<file path="config.mk">
export PLATFORM = asap7
export DESIGN_NAME = matmul_sequencer
export DESIGN_NICKNAME = d
export VERILOG_FILES = /design/src/rtl/matmul_sequencer.sv
export SDC_FILE = /design/constraint.sdc
export NUM_CORES = 1
export LEC_CHECK = 0
export BUFFER_PORTS_ARGS = -buffer_cell BUFx2_ASAP7_75t_R
export CORE_MARGIN = 1
export CORE_UTILIZATION = 56
export CORNER = WC
export CTS_BUF_LIST = BUFx2_ASAP7_75t_R BUFx4_ASAP7_75t_R BUFx8_ASAP7_75t_R
export CTS_CLUSTER_SIZE = 16
export DETAILED_ROUTE_END_ITERATION = 10
export MAX_ROUTING_LAYER = M5
export PLACE_DENSITY = 0.89
export SLEW_MARGIN = 20
export SYNTH_ARGS = -nofsm -noshare
export SYNTH_HDL_FRONTEND = slang
export SYNTH_SLANG_ARGS = --single-unit
</file>
<file path="constraint.sdc">
# times in ps, capacitances in fF
create_clock -name clk_i -period 1320 [get_ports clk_i]
set_input_delay 264 -clock clk_i [delete_from_list [all_inputs] [get_ports clk_i]]
set_output_delay 264 -clock clk_i [all_outputs]
set_load 2 [all_outputs]
</file>
<file path="src/rtl/matmul_sequencer.sv">
// Top-level sequencer for the UART matrix-multiply datapath.
// Parses size/A/B from the RX byte stream, fills the A/B memories, kicks the
// calculator and streams the result matrix back over uart_tx, MSB byte first.
module matmul_sequencer #(
  parameter int unsigned MaxN  = 3,
  parameter int unsigned DataW = 8,
  parameter int unsigned ResW  = 16,
  parameter int unsigned AddrW = 4
) (
  input  logic             clk_i,
  input  logic             rst_ni,
  input  logic [7:0]       rx_data_i,
  input  logic             rx_valid_i,
  input  logic             tx_busy_i,
  output logic             tx_start_o,
  output logic [7:0]       tx_data_o,
  output logic             a_we_o,
  output logic             b_we_o,
  output logic [AddrW-1:0] mem_addr_o,
  output logic [DataW-1:0] mem_wdata_o,
  output logic             calc_start_o,
  input  logic             calc_done_i,
  output logic [AddrW-1:0] res_addr_o,
  input  logic [ResW-1:0]  res_data_i,
  output logic [3:0]       matrix_size_o,
  output logic [2:0]       state_o,
  output logic             busy_o,
  output logic             size_err_o
);

  typedef enum logic [2:0] {
    StIdle     = 3'd0,
    StClear    = 3'd1,
    StRxA      = 3'd2,
    StRxB      = 3'd3,
    StCompute  = 3'd4,
    StSend     = 3'd5,
    StSendWait = 3'd6
  } state_e;

  localparam logic [AddrW-1:0] ClrLast = AddrW'(MaxN * MaxN - 1);
  // Cycles to wait for tx_busy to rise before assuming the byte went out.
  localparam logic [1:0]       TmoLast = 2'd3;

  state_e           state_q;
  logic             tx_start_q, a_we_q, b_we_q, calc_start_q, busy_q, size_err_q;
  logic [7:0]       tx_data_q;
  logic [AddrW-1:0] mem_addr_q, res_addr_q;
  logic [DataW-1:0] mem_wdata_q;
  logic [3:0]       matrix_size_q, row_q, col_q;
  logic             hi_q, rd_wait_q, seen_q;
  logic [1:0]       tmo_q;

  logic [3:0]       n_m1, nxt_row, nxt_col;
  logic             last_col, last_elem, size_ok, byte_done;
  logic [AddrW-1:0] cur_idx, nxt_idx;

  // Element position bookkeeping shared by the RX and SEND phases.
  always_comb begin
    n_m1      = matrix_size_q - 4'd1;
    last_col  = (col_q == n_m1);
    last_elem = last_col && (row_q == n_m1);
    nxt_col   = last_col ? 4'd0 : col_q + 4'd1;
    nxt_row   = last_col ? row_q + 4'd1 : row_q;
    cur_idx   = AddrW'(32'(row_q) * MaxN + 32'(col_q));
    nxt_idx   = AddrW'(32'(nxt_row) * MaxN + 32'(nxt_col));
    size_ok   = (rx_data_i != 8'd0) && (32'(rx_data_i) <= MaxN);
    byte_done = !tx_busy_i && (seen_q || (tmo_q == TmoLast));
  end

  // Main sequencer FSM; every output is a register updated here.
  always_ff @(posedge clk_i or negedge rst_ni) begin
    if (!rst_ni) begin
      state_q       <= StIdle;
      tx_start_q    <= 1'b0;
      tx_data_q     <= '0;
      a_we_q        <= 1'b0;
      b_we_q        <= 1'b0;
      mem_addr_q    <= '0;
      mem_wdata_q   <= '0;
      calc_start_q  <= 1'b0;
      res_addr_q    <= '0;
      matrix_size_q <= '0;
      busy_q        <= 1'b0;
      size_err_q    <= 1'b0;
      row_q         <= '0;
      col_q         <= '0;
      hi_q          <= 1'b0;
      rd_wait_q     <= 1'b0;
      seen_q        <= 1'b0;
      tmo_q         <= '0;
    end else begin
      tx_start_q   <= 1'b0;
      calc_start_q <= 1'b0;
      a_we_q       <= 1'b0;
      b_we_q       <= 1'b0;
      unique case (state_q)
        StIdle: begin
          if (rx_valid_i) begin
            if (size_ok) begin
              matrix_size_q <= rx_data_i[3:0];
              size_err_q    <= 1'b0;
              busy_q        <= 1'b1;
              a_we_q        <= 1'b1;
              b_we_q        <= 1'b1;
              mem_addr_q    <= '0;
              mem_wdata_q   <= '0;
              state_q       <= StClear;
            end else begin
              size_err_q <= 1'b1;
            end
          end
        end
        StClear: begin
          if (mem_addr_q == ClrLast) begin
            row_q   <= '0;
            col_q   <= '0;
            state_q <= StRxA;
          end else begin
            a_we_q     <= 1'b1;
            b_we_q     <= 1'b1;
            mem_addr_q <= mem_addr_q + 1'b1;
          end
        end
        StRxA, StRxB: begin
          if (rx_valid_i) begin
            a_we_q      <= (state_q == StRxA);
            b_we_q      <= (state_q == StRxB);
            mem_addr_q  <= cur_idx;
            mem_wdata_q <= DataW'(rx_data_i);
            if (last_elem) begin
              row_q <= '0;
              col_q <= '0;
              if (state_q == StRxA) begin
                state_q <= StRxB;
              end else begin
                state_q      <= StCompute;
                calc_start_q <= 1'b1;
              end
            end else begin
              row_q <= nxt_row;
              col_q <= nxt_col;
            end
          end
        end
        StCompute: begin
          // A done flag coinciding with our own start pulse is stale.
          if (calc_done_i && !calc_start_q) begin
            state_q    <= StSend;
            hi_q       <= 1'b1;
            rd_wait_q  <= 1'b1;
            res_addr_q <= '0;
            row_q      <= '0;
            col_q      <= '0;
          end
        end
        StSend: begin
          if (rd_wait_q) begin
            rd_wait_q <= 1'b0;
          end else if (!tx_busy_i) begin
            tx_data_q  <= hi_q ? res_data_i[ResW-1 -: 8] : res_data_i[7:0];
            tx_start_q <= 1'b1;
            seen_q     <= 1'b0;
            tmo_q      <= '0;
            state_q    <= StSendWait;
          end
        end
        StSendWait: begin
          if (tx_busy_i) begin
            seen_q <= 1'b1;
          end else if (byte_done) begin
            if (hi_q) begin
              hi_q    <= 1'b0;
              state_q <= StSend;
            end else begin
              hi_q <= 1'b1;
              if (last_elem) begin
                row_q   <= '0;
                col_q   <= '0;
                busy_q  <= 1'b0;
                state_q <= StIdle;
              end else begin
                row_q      <= nxt_row;
                col_q      <= nxt_col;
                res_addr_q <= nxt_idx;
                rd_wait_q  <= 1'b1;
                state_q    <= StSend;
              end
            end
          end else begin
            tmo_q <= tmo_q + 2'd1;
          end
        end
        default: begin
          busy_q  <= 1'b0;
          state_q <= StIdle;
        end
      endcase
    end
  end

  assign tx_start_o    = tx_start_q;
  assign tx_data_o     = tx_data_q;
  assign a_we_o        = a_we_q;
  assign b_we_o        = b_we_q;
  assign mem_addr_o    = mem_addr_q;
  assign mem_wdata_o   = mem_wdata_q;
  assign calc_start_o  = calc_start_q;
  assign res_addr_o    = res_addr_q;
  assign matrix_size_o = matrix_size_q;
  assign state_o       = state_q;
  assign busy_o        = busy_q;
  assign size_err_o    = size_err_q;

endmodule

</file>
After elaboration in Yosys (flattened, before gate mapping)
Cells that the tools add are included.

storage, ports and cells
  bits of input ports = 29
  flip-flop bits (word level) = 50

cells by class
  bitwise operators = 3
  add/sub/neg operators = 7
  eq/ne operators = 26
  multiplexer cells = 86
  multipliers = 2
  magnitude comparators = 1
  reduce and logical (&&, ||, !) cells = 30

operators by type and width
  kind                                                                    count
  4-bit 2-to-1 mux                                                        22
  3-bit 2-to-1 mux                                                        13
  8-bit 2-to-1 mux                                                        4
  2-bit inequality test (second input constant)                           16
  4-bit one-hot mux with 4 select lines                                   2
  1-bit 2-to-1 mux                                                        30
  3-bit one-hot mux with 6 select lines                                   1
  8-bit one-hot mux with 2 select lines                                   1
  7-bit AND reduction                                                     2
  4-bit by 1-bit adder with 4-bit output (second input constant)          3
  1-bit one-hot mux with 3 select lines                                   4
  4-bit one-hot mux with 3 select lines                                   1
  4-bit AND reduction                                                     3
  6-bit AND reduction                                                     2
  10-bit AND reduction                                                    1
  5-bit AND reduction                                                     2
  3-bit == test (second input constant)                                   3
  4-bit adder                                                             2
  4-bit == test                                                           2
  8-bit by 2-bit <= comparator with 1-bit output (second input constant)  1
  4-bit by 2-bit multiplier with 4-bit output (second input constant)     2
  2-bit 2-to-1 mux                                                        4
  4-bit one-hot mux with 2 select lines                                   1
  8-bit nonzero test                                                      1
  20 further kinds                                                        32

Longest topological paths before layout
Gate-level depths: netlist (run 1).

  depth in word-level cells = 10
  gate-level depth with buffers = 15
  mapped depth without buffers = 13

Worst setup path after synthesis (run 1)
OpenSTA, ideal clock, no wires.

  path type = reg2reg
  from = register matrix_size_q[2] (netlist: matrix_size_o[2])
  to = register res_addr_q[3] (netlist: res_addr_o[3])
  data required time = 1280.3 ps
  setup slack = 550.1 ps
  period minus slack after synthesis = 769.9 ps
  arrival = 730.2 ps
  cell stages (with the launch flop) = 13
  path buffers = 0
  library setup time = 39.7 ps
  cell sequence = DFFASRHQNx1 -> AND3x1 -> XNOR2x1 -> XNOR2x1 -> OR5x1 -> NAND2x1 -> FAx1 -> FAx1 -> XNOR2x2 -> XNOR2x2 -> XNOR2x1 -> XOR2x2 -> OAI22x1

on the way
  cells in the longest elaborated chain, start to end = 10
  elaborated cells between the ends (all ways) = 15
  classes of those cells = add/sub: 2; mul: 1; eq/ne: 3; mux: 7; reduce/logical: 2

RTL lines
  item                                           line  source
  start: declaration                             50    logic [3:0] matrix_size_q, row_q, col_q;
  start signal: assignment                       101   matrix_size_q <= rx_data_i[3:0];
  4-bit by 1-bit subtractor with 4-bit output *  60    n_m1 = matrix_size_q - 4'd1;
  4-bit == test                                  61    last_col = (col_q == n_m1);
  4-bit 2-to-1 mux                               64    nxt_row = last_col ? row_q + 4'd1 : row_q;
  4-bit by 2-bit multiplier with 4-bit output    66    nxt_idx = AddrW'(32'(nxt_row) * MaxN + 32'(nxt_col));
  4-bit adder                                    66
  4-bit 2-to-1 mux                               177   if (last_elem) begin
  4-bit 2-to-1 mux                               172   if (hi_q) begin
  4-bit 2-to-1 mux                               171   end else if (byte_done) begin
  4-bit 2-to-1 mux                               169   if (tx_busy_i) begin
  4-bit one-hot mux with 2 select lines          97    unique case (state_q)
  end signal: assignment                         185   res_addr_q <= nxt_idx;
  end: declaration                               48    logic [AddrW-1:0] mem_addr_q, res_addr_q;

Every way passes the cells marked *; elsewhere a longest branch is shown, timed or not. The select of a mux whose other input is x is not followed.
A chain may end at the register's enable or synchronous reset.

Worst setup path in the final report (run 1)
  from = register col_q[0]
  to = register res_addr_q[3] (netlist: res_addr_o[3])

on the way
  cells in the longest elaborated chain, start to end = 9
  elaborated cells between the ends (all ways) = 14
  classes of those cells = add/sub: 2; mul: 1; eq/ne: 2; mux: 7; reduce/logical: 2

RTL lines
  item                                         line  source
  start: declaration                           50
  start signal: assignment                     142   col_q <= nxt_col;
  start signal: assignment                     184   col_q <= nxt_col;
  4-bit == test                                61
  4-bit 2-to-1 mux                             64
  4-bit by 2-bit multiplier with 4-bit output  66
  4-bit adder                                  66
  4-bit 2-to-1 mux                             177
  4-bit 2-to-1 mux                             172
  4-bit 2-to-1 mux                             171
  4-bit 2-to-1 mux                             169
  4-bit one-hot mux with 2 select lines        97

Several ways; a longest one is shown, not always the timed one. The select of a mux whose other input is x is not followed.

==> impl_metrics.yaml, run 1 <==
outcome:
  outcome: "finished clean"
setup_path:
  crit_buf_inv: 1
  critPathSlowestCell: "DFFASRHQNx1"
  crit_chain: "INVx1 > OR3x1 > AO31x2 > OR5x1 > NAND2x1 > FAx1 > FAx1 > XNOR2x2 > XNOR2x2 > XNOR2x1 > XOR2x2 > OAI22x1"
  cp_top_family: "simple AND/OR/NAND/NOR gates"
  critPathCaptureType: "flip-flop"
  cp.arrival_ps: 886
  max_stage_delay_ps: 148
  crit_path_start_kind: "flip-flop"
  crit_required_ps: 1375
  crit_type: "reg -> reg"
  worstPathMaxFanout: 10
logic_synthesis:
  dominantRegCellSynth: "DFFASRHQNx1"
  ys_ff_latch: 50
  yosys_warnings: 1
  synth_top_area_cell: "DFFASRHQNx1"
  ys_async_sr_fraction: 1.00
  seq_area_frac_synth: 0.387
  synth_cell_types: 35
  syn_avg_cell_area_sq_um: 0.132
  synth_top_cell_area_share: 0.387
  synth_area_leaders: "DFFASRHQNx1, AO21x1, INVx1"
  synthCells: 371
  syn_area_sq_um: 49.0
die:
  io_pins: 66
  initial_core_util: 0.574
  dieArea_sq_um: 129
  rows: 34
  die_h_um: 11.4
  core_region_area_sq_um: 85.3
  die_w_um: 11.4
clock_network:
  clk_latency_ps: 85
  numCtsBuffers: 5
  cts_max_path_buffers: 2
  cts_root_buf: "BUFx2"
  path_clk_slew_ps: 71
  cts_resized: 0
  holdBufCountCts: 0
  cts_htree_levels: 2
  cts_sinks: 50
  cts_setup_buffers: 0
  cts_tree: "built"
cells_and_area:
  drive_gt1_frac: 0.329
  antennaDiodeCount: 0
  nets: 492
  final_area_sq_um: 55.7
  area_delta_synth_final_pct: 13.7
  fillers: 439
  stdcell_count: 527
pwr:
  powerDensity_mw_per_mm2: 1550
  leakage_nw: 577
  ir_drop_uv: 539
timing:
  finalSetupTns_ps: 0
  tightest_slew_ps: 217
  timing.hold.ws_ps: 82.2
  maxSlewViolCount: 0
  clock_skew_ps: 10.3
  timing_hold_violations_final: 0
  rsz0062_at_grt: "false"
  maxSlewHeadroom: 0.322
  finalCriticalPeriod_ps: 831
  finalCritPeriodShare: 0.630
  fmax_ghz: 1.20
  finalSetupViolations: 0
detailed_routing:
  drtIter0Drc: 125
  drc: 0
  wl_per_cell_um: 1.74
  route.final.wire_length_um: 919
  dr_wl_m4_um: 90
  drtAntennaViolNets: 0
  via_count: 3596
  dr.pass1.iters: 4
  m2Wirelength_um: 307
  vias_per_cell: 6.82
  routed-wl-m3_um: 477
hold_path:
  holdCritPathClass: "reg -> reg"
place:
  post-dp-hpwl_um: 724
  place_area_sq_um: 55.1
  io_buffer_count: 65
  dp.cells: 519
  gp_congestion: 0.596
grt:
  m3_usage: 0.191
  grt_busiest_layer: "M2"
  gr-usage-m4: 0.0218
  grt_pass1_vias: 3296
  grt_max_degree: 29
  grtUsageTotal: 0.117
  grt_pass1_wl_um: 1510
  grt_overflow_total: 0
  m2_usage: 0.200
job:
  cap_violations: 0
==> metal layers <==
metal	up-vias	part of all wire
M7	-	0
M6	0	0
M5	0	0.047
M4	55	0.098
M3	276	0.52
M2	1920	0.33
M1	1345	-
==> synth_stat cells, types with 3 or more instances <==
master,n
INVx1,53
OR5x1,3
OAI21x1,8
NAND2x1,18
AOI21x1,5
XNOR2x2,11
XOR2x2,4
OA21x2,19
BUFx2,30
AO221x1,5
AND4x1,5
OR3x1,9
BUFx6f,3
AND2x2,21
NAND3x1,3
INVx2,3
OR2x2,13
OA211x2,4
AO32x1,18
OR4x1,6
AND3x1,15
AO21x1,31
DFFASRHQNx1,50
FAx1,5
XNOR2x1,3
NOR2x1,13
OAI22x1,3
==> per-stage QoR <==
stage | power, mW | setup slack [ps] | util
floorplan | 0.0668 | 550 | -
global placement | 0.0712 | 518 | 0.646
detailed placement | 0.0717 | 494 | 0.646
CTS | 0.0865 | 482 | 0.653
global route | 0.0896 | 460 | 0.653
finish | 0.0864 | 489 | 0.653
==> area by class of cell <==
cell class,count,area (sq um),share of cell area
Clock inverter,2,0.160,0.00288
Multi-Input combinational cell,228,24.6,0.441
Clock buffer,6,0.437,0.00786
Tie cell,50,2.19,0.0393
Timing Repair Buffer,66,4.81,0.0864
Sequential cell,50,19.0,0.340
Tap cell,68,1.98,0.0356
Inverter,57,2.57,0.0461
==> cells by family (layout without fill, tap and decap cells) <==
kind of cell / count (synthesis) / count (layout) / synth area share
and+or+nand+nor: 108 / 108 / 0.204
AOI/OAI and AO/OA: 96 / 96 / 0.214
buffers and inverters: 92 / 131 / 0.110
DFF: 50 / 50 / 0.387
xor gates and xnor gates: 19 / 19 / 0.0634
adders and majority gates: 5 / 5 / 0.0208
other: 1 / 50 / 0.000893
==> flip-flops by register name (all words and copies together), names as in the netlist <==
name / count
mem_wdata_o: 8
tx_start_o: 1
tx_data_o: 8
col_q: 4
calc_start_o: 1
matrix_size_o: 4
state_o: 3
hi_q: 1
rd_wait_q: 1
tmo_q: 2
row_q: 4
a_we_o: 1
b_we_o: 1
busy_o: 1
res_addr_o: 4
seen_q: 1
size_err_o: 1
mem_addr_o: 4
==> power by group <==
group | switching (mW) | total, mW | internal (mW) | leakage, nW
Combinational | 0.0169 | 0.0356 | 0.0182 | 452
Sequential | 0.00519 | 0.0355 | 0.0302 | 116
Clock | 0.0110 | 0.0153 | 0.00425 | 8.13
Total | 0.0331 | 0.0864 | 0.0527 | 577
==> cells in the final DEF (no fill, tap or decap), drive strengths merged, types with 4 or more instances in the layout <==
master     instances
AO21              31
OA211              4
XNOR2             14
DFFASRHQN         50
NOR2              13
AND2              21
BUF               72
AND4               5
AO32              18
OR2               13
OAI21              8
AO221              5
AOI21              5
OR4                6
TIEHI             50
FA                 5
XOR2               5
AND3              15
OA21              19
NAND2             18
OR3                9
INV               59
==> worst paths after layout <==
path	start	to	slack [ps]	cells after the start
worst max-delay path	col_q[0]	res_addr_o[3]	489	12
worst min-delay path	rd_wait_q	rd_wait_q	82	1
worst max register to register	col_q[0]	res_addr_o[3]	489	12
worst min register to register	rd_wait_q	rd_wait_q	82	1
max in group asynchronous	rst_ni	size_err_o	949	2
min in group asynchronous	rst_ni	mem_wdata_o[7]	190	1
Note: power is estimated with default switching activity, not from simulation.
==> inputs of run 2 (changes only) <==
--- a/config.mk
+++ b/config.mk
@@ -7,13 +7,13 @@
 export LEC_CHECK = 0
 export BUFFER_PORTS_ARGS = -buffer_cell BUFx2_ASAP7_75t_R
 export CORE_MARGIN = 1
-export CORE_UTILIZATION = 56
+export CORE_UTILIZATION = 53
 export CORNER = WC
 export CTS_BUF_LIST = BUFx2_ASAP7_75t_R BUFx4_ASAP7_75t_R BUFx8_ASAP7_75t_R
 export CTS_CLUSTER_SIZE = 16
 export DETAILED_ROUTE_END_ITERATION = 10
 export MAX_ROUTING_LAYER = M5
-export PLACE_DENSITY = 0.89
+export PLACE_DENSITY = 0.88
 export SLEW_MARGIN = 20
 export SYNTH_ARGS = -nofsm -noshare
 export SYNTH_HDL_FRONTEND = slang
==> constraint.sdc (replaced) <==
# times in ps, capacitances in fF
create_clock -name clk_i -period 690 [get_ports clk_i]
set_input_delay 138 -clock clk_i [delete_from_list [all_inputs] [get_ports clk_i]]
set_output_delay 138 -clock clk_i [all_outputs]
set_load 2 [all_outputs]
==> run 2 against run 1 <==
The run now ends with negative setup slack unresolved. Via count up 4.1%. Clock power up 99%. Die area rose by 4.7%. Combinational power grew 120%. Utilization fell by 1.0 points. Total power grew 100%. Final cell count increased by 6.1%. Register-to-register slack got worse by 600 ps. Global-route usage rose by 0.47 points. Critical path depth up 1. Routed wire length up 10%. Flip-flop and latch count did not move. Critical path type unchanged. Largest cell class unchanged.
==> impl_metrics.yaml, run 2 (synthesis gave the netlist of run 1 again) <==
outcome:
  outcome: "complete, but fails checks"
  violations: "negative setup slack"
die:
  die_h_um: 11.6
  die_w_um: 11.6
  dieArea_sq_um: 135
  core_region_area_sq_um: 90.3
  io_pins: 66
  initial_core_util: 0.542
  rows: 35
grt:
  grt_pass1_vias: 3565
  grtUsageTotal: 0.122
  grt_max_degree: 31
  grt_pass1_wl_um: 1670
  grt_overflow_total: 0
clock_network:
  cts_tree: "built"
  holdBufCountCts: 0
  path_clk_slew_ps: 70
  cts_max_path_buffers: 2
  clk_latency_ps: 87
  cts_sinks: 50
  cts_root_buf: "BUFx2"
  numCtsBuffers: 5
  cts_htree_levels: 2
  cts_setup_buffers: 0
place:
  placement.setup.worst_slack_ps: -92.1
  gp_congestion: 0.591
  io_buffer_count: 65
  post-dp-hpwl_um: 794
  dp.cells: 552
pwr:
  ir_drop_uv: 1210
  leakage_nw: 632
  comb_power_share: 0.454
  total_power_mw: 0.174
  switching_share: 0.377
  p_seq_frac: 0.371
  switchingPower_mw: 0.0657
  power_frac_clock: 0.174
  internal_power_mw: 0.108
  powerDensity_mw_per_mm2: 3000
timing:
  fmax_ghz: 1.25
  maxSlewViolCount: 0
  clock_skew_ps: 12.0
  setup_ws_ps: -109
  finalCritPeriodShare: 1.16
  rsz0062_at_grt: "true"
  timing.hold.ws_ps: 73.6
  maxSlewHeadroom: 0.382
  finalCriticalPeriod_ps: 799
  finalSetupViolations: 1
  timing_hold_violations_final: 0
  tightest_slew_ps: 198
setup_path:
  cp.arrival_ps: 849
  crit_chain: "BUFx3 > OR4x1 > AO31x2 > OR4x1 > NAND2x1 > NAND2x1 > FAx1 > FAx1 > XNOR2x2 > XNOR2x2 > XNOR2x1 > XOR2x2 > OAI22x1"
  crit_path_start_kind: "flip-flop"
  critPathCaptureType: "flip-flop"
  cp_top_family: "simple AND/OR/NAND/NOR gates"
  critPathSlowestCell: "DFFASRHQNx1"
  max_stage_delay_ps: 131
  worstPathMaxFanout: 5
  crit_type: "reg -> reg"
  crit_required_ps: 741
  crit_buf_inv: 1
detailed_routing:
  dr.pass1.iters: 4
  wl_per_cell_um: 1.81
  drc: 0
  route.final.wire_length_um: 1010
  via_count: 3743
  drtAntennaViolNets: 0
  drtIter0Drc: 142
  vias_per_cell: 6.70
cells_and_area:
  stdcell_count: 559
  drive_gt1_frac: 0.370
  layout_commonest_cell: "BUFx2"
  area_delta_synth_final_pct: 18.6
  multi_input_area_sq_um: 24.6
  fillers: 468
  antennaDiodeCount: 0
  post-route-util: 0.643
  nets: 523
  seq_area_sq_um: 19.0
  final_cell_mix: "BUFx2, INVx1, DFFASRHQNx1, TIEHIx1, AO21x1"
hold_path:
  holdCritPathClass: "in -> reg"
job:
  cap_violations: 0
## run 2: changes by cell type in the layout (fill, tap and decap cells not counted), sizes merged
cell and delta:
BUF +31, INV -1
## run 2: routing by layer
| layer | wire length, um | vias up | global-route usage | share of wire |
|---|---|---|---|---|
| M6 | 0 | 0 | - | 0 |
| M7 | 0 | - | - | 0 |
| M4 | 86 | 56 | 0.0180 | 0.085 |
| M5 | 43 | 0 | 0.0272 | 0.042 |
| M1 | - | 1405 | - | - |
| M2 | 320 | 2011 | 0.191 | 0.32 |
| M3 | 561 | 271 | 0.215 | 0.55 |
## run 2: per-stage QoR
| step | setup TNS, ps | instance area (sq um) |
|---|---|---|
| finish | -109 | 58.1 |
| global route | -123 | 58.1 |
| CTS | -104 | 58.1 |
| detailed placement | -92.1 | 57.4 |
| global placement | -72.8 | 57.4 |
| floorplan | -73.4 | 51.1 |
## run 2: layout make-up
type	instances	share of cell area
clock buffer	6	0.00929
clock inverter	1	0.00126
inverter	57	0.0442
multi-input combinational	228	0.423
sequential	50	0.326
tap	70	0.0351
tie	50	0.0377
timing repair buffer	97	0.123
## run 2: worst paths after layout
path	startpoint	endpoint	slack (ps)	cells after the start
worst min register to register	rd_wait_q	rd_wait_q	81	1
worst max-delay path	matrix_size_o[1]	res_addr_o[3]	-109	13
min in group asynchronous	rst_ni	mem_wdata_o[5]	74	1
max in group asynchronous	rst_ni	row_q[0]	441	2
worst max register to register	matrix_size_o[1]	res_addr_o[3]	-109	13
worst min-delay path	rx_data_i[2]	mem_wdata_o[2]	74	2
## run 2: repair_timing
action | in CTS | in global routing
endpoints found under the setup margin | 1 | 1
pin swaps | 0 | 0
gates resized for setup | 1 | 0
## run 2: worst reg2reg max path: cells and delay by family (launching register included)
family / cells / stage delay (ps)
compound gates: 2 / 58
xor+xnor: 4 / 192
fa+ha+maj: 2 / 141
buf+inv: 1 / 46
flops: 1 / 131
simple gates: 4 / 196
## run 2: power by group through the flow
stage / clock (mW) / sequential (mW) / combinational (mW)
after floorplan: 0 / 0.0663 / 0.0611
after global placement: 0 / 0.0658 / 0.0764
after detailed placement: 0 / 0.0661 / 0.0782
after CTS: 0.0307 / 0.0645 / 0.0788
after global routing: 0.0328 / 0.0652 / 0.0828
final: 0.0304 / 0.0646 / 0.0791
==> inputs of run 3 (changes only) <==
==> constraint.sdc (replaced) <==
# times in ps, capacitances in fF
create_clock -name clk_i -period 690 [get_ports clk_i]
set_input_delay 34.5 -clock clk_i [delete_from_list [all_inputs] [get_ports clk_i]]
set_output_delay 34.5 -clock clk_i [all_outputs]
set_load 2 [all_outputs]
==> run 3 against run 2 <==
The flow finishes with violations (negative hold slack, negative setup slack). Global-route usage down 0.14 points. Critical endpoint unchanged. Flip-flop and latch count unchanged. Worst hold slack worse by 74 ps. Total power up 2.2%. Clock power up 6.6%. Final area up 3.3%. Maximum frequency up 1.6%. Highest routed layer unchanged. Critical path depth unchanged. Clock skew up 0.069 ps.
==> impl_metrics.yaml, run 3 (synthesis gave the netlist of run 1 again) <==
outcome:
  outcome: "complete, but fails checks"
  violations: "negative hold slack, negative setup slack"
setup_path:
  critPathSlowestCell: "DFFASRHQNx1"
  max_stage_delay_ps: 130
  cp.arrival_ps: 841
  crit_buf_inv: 1
  cp_top_family: "simple AND/OR/NAND/NOR gates"
  worstPathMaxFanout: 5
  critPathCaptureType: "flip-flop"
  crit_type: "reg -> reg"
  crit_chain: "BUFx3 > OR4x1 > AO31x2 > OR4x1 > NAND2x1 > NAND2x1 > FAx1 > FAx1 > XNOR2x2 > XNOR2x2 > XNOR2x1 > XOR2x2 > OAI22x1"
  crit_path_start_kind: "flip-flop"
  crit_required_ps: 746
timing:
  rsz0062_at_grt: "true"
  fmax_ghz: 1.27
  tightest_slew_ps: 199
  setup_ws_ps: -95.6
  clock_skew_ps: 12.1
  timing_hold_violations_final: 1
  finalCritPeriodShare: 1.14
  maxSlewHeadroom: 0.378
  maxSlewViolCount: 0
  timing.hold.ws_ps: -0.00347
  finalCriticalPeriod_ps: 786
  finalSetupViolations: 1
clock_network:
  numCtsBuffers: 5
  clk_latency_ps: 87
  cts_max_path_buffers: 2
  cts_setup_buffers: 0
  cts_root_buf: "BUFx2"
  cts_tree: "built"
  cts_sinks: 50
  cts_htree_levels: 2
  path_clk_slew_ps: 72
pwr:
  power_frac_clock: 0.182
  internal_power_mw: 0.110
  leakage_nw: 657
  switchingPower_mw: 0.0673
  total_power_mw: 0.178
  p_seq_frac: 0.365
  switching_share: 0.378
  comb_power_share: 0.453
  ir_drop_uv: 1130
  powerDensity_mw_per_mm2: 2970
detailed_routing:
  dr_wl_m4_um: 94
  via_count: 3909
  wl_per_cell_um: 1.77
  m2Wirelength_um: 328
  vias_per_cell: 6.68
  drtAntennaViolNets: 0
  drtIter0Drc: 125
  routed-wl-m3_um: 547
  drc: 0
  route.final.wire_length_um: 1040
  dr.pass1.iters: 4
die:
  rows: 35
  io_pins: 66
  initial_core_util: 0.542
  die_h_um: 11.6
  die_w_um: 11.6
  dieArea_sq_um: 135
  core_region_area_sq_um: 90.3
cells_and_area:
  final_cell_mix: "BUFx2, INVx1, DFFASRHQNx1, TIEHIx1, AO21x1"
  nets: 548
  drive_gt1_frac: 0.402
  layout_commonest_cell: "BUFx2"
  antennaDiodeCount: 0
  post-route-util: 0.664
  area_delta_synth_final_pct: 22.4
  stdcell_count: 585
place:
  dp.cells: 552
  gp_congestion: 0.589
  io_buffer_count: 65
  post-dp-hpwl_um: 763
  placement.setup.worst_slack_ps: -87.0
grt:
  grt_pass1_wl_um: 1670
  grt_max_degree: 31
  grt_pass1_vias: 3684
  grtUsageTotal: 0.120
  grt_overflow_total: 0
job:
  cap_violations: 0
hold_path:
  holdCritPathClass: "in -> async"
==> run 3: changes by cell type in the layout (fill, tap and decap cells not counted) <==
cell,previous run,this run
INVx3,2,3
BUFx2,98,123
==> run 3: final timing paths <==
path | startpoint | to | slack, ps | depth (start not counted)
worst max-delay path | matrix_size_o[1] | res_addr_o[3] | -96 | 13
worst min-delay path | rst_ni | busy_o | -0.003 | 3
worst min register to register | rd_wait_q | rd_wait_q | 79 | 1
min in group clk_i | tx_busy_i | seen_q | 14 | 3
worst max register to register | matrix_size_o[1] | res_addr_o[3] | -96 | 13
max in group asynchronous | rst_ni | tx_data_o[6] | 617 | 3
==> run 3: power groups by stage <==
| stage | clock network (mW) | registers [mW] | logic, mW |
|---|---|---|---|
| after floorplan | 0 | 0.0663 | 0.0611 |
| after global placement | 0 | 0.0658 | 0.0765 |
| after detailed placement | 0 | 0.0662 | 0.0775 |
| after CTS | 0.0328 | 0.0646 | 0.0795 |
| after global routing | 0.0345 | 0.0653 | 0.0842 |
| final | 0.0324 | 0.0649 | 0.0806 |
==> run 3: worst min-delay path, stage by stage <==
cell and delay [ps]:
BUFx2 19, BUFx2 25, BUFx2 71
==> run 3: repair_timing <==
item	in CTS	in global routing
pin swaps	0	0
setup endpoints to repair	1	1
resized for setup	1	0
hold buffers	22	3
endpoints found under the hold margin	31	5
==> run 3: routing by layer <==
layer | GRT usage | part of all wire
M2 | 0.190 | 0.32
M3 | 0.205 | 0.53
M4 | 0.0201 | 0.091
M5 | 0.0331 | 0.066
M6 | - | 0
M7 | - | 0
==> run 3: final cells by class <==
cell class / instances / area (sq um)
clock buffers: 6 / 0.539
clock inverters: 2 / 0.146
fillers: 440 / 30.4
inverters: 57 / 2.57
multi-input cells: 228 / 24.6
flip-flops and latches: 50 / 19.0
well taps: 70 / 2.04
tie cells: 50 / 2.19
repair buffers: 122 / 8.95
==> run 3: stage by stage <==
step | TNS [ps] | cell area [sq um]
after floorplan | -73.4 | 51.1
after global placement | -71.7 | 57.4
after detailed placement | -87.0 | 57.4
after CTS | -95.9 | 59.7
after global routing | -117 | 60.0
final | -95.6 | 60.0
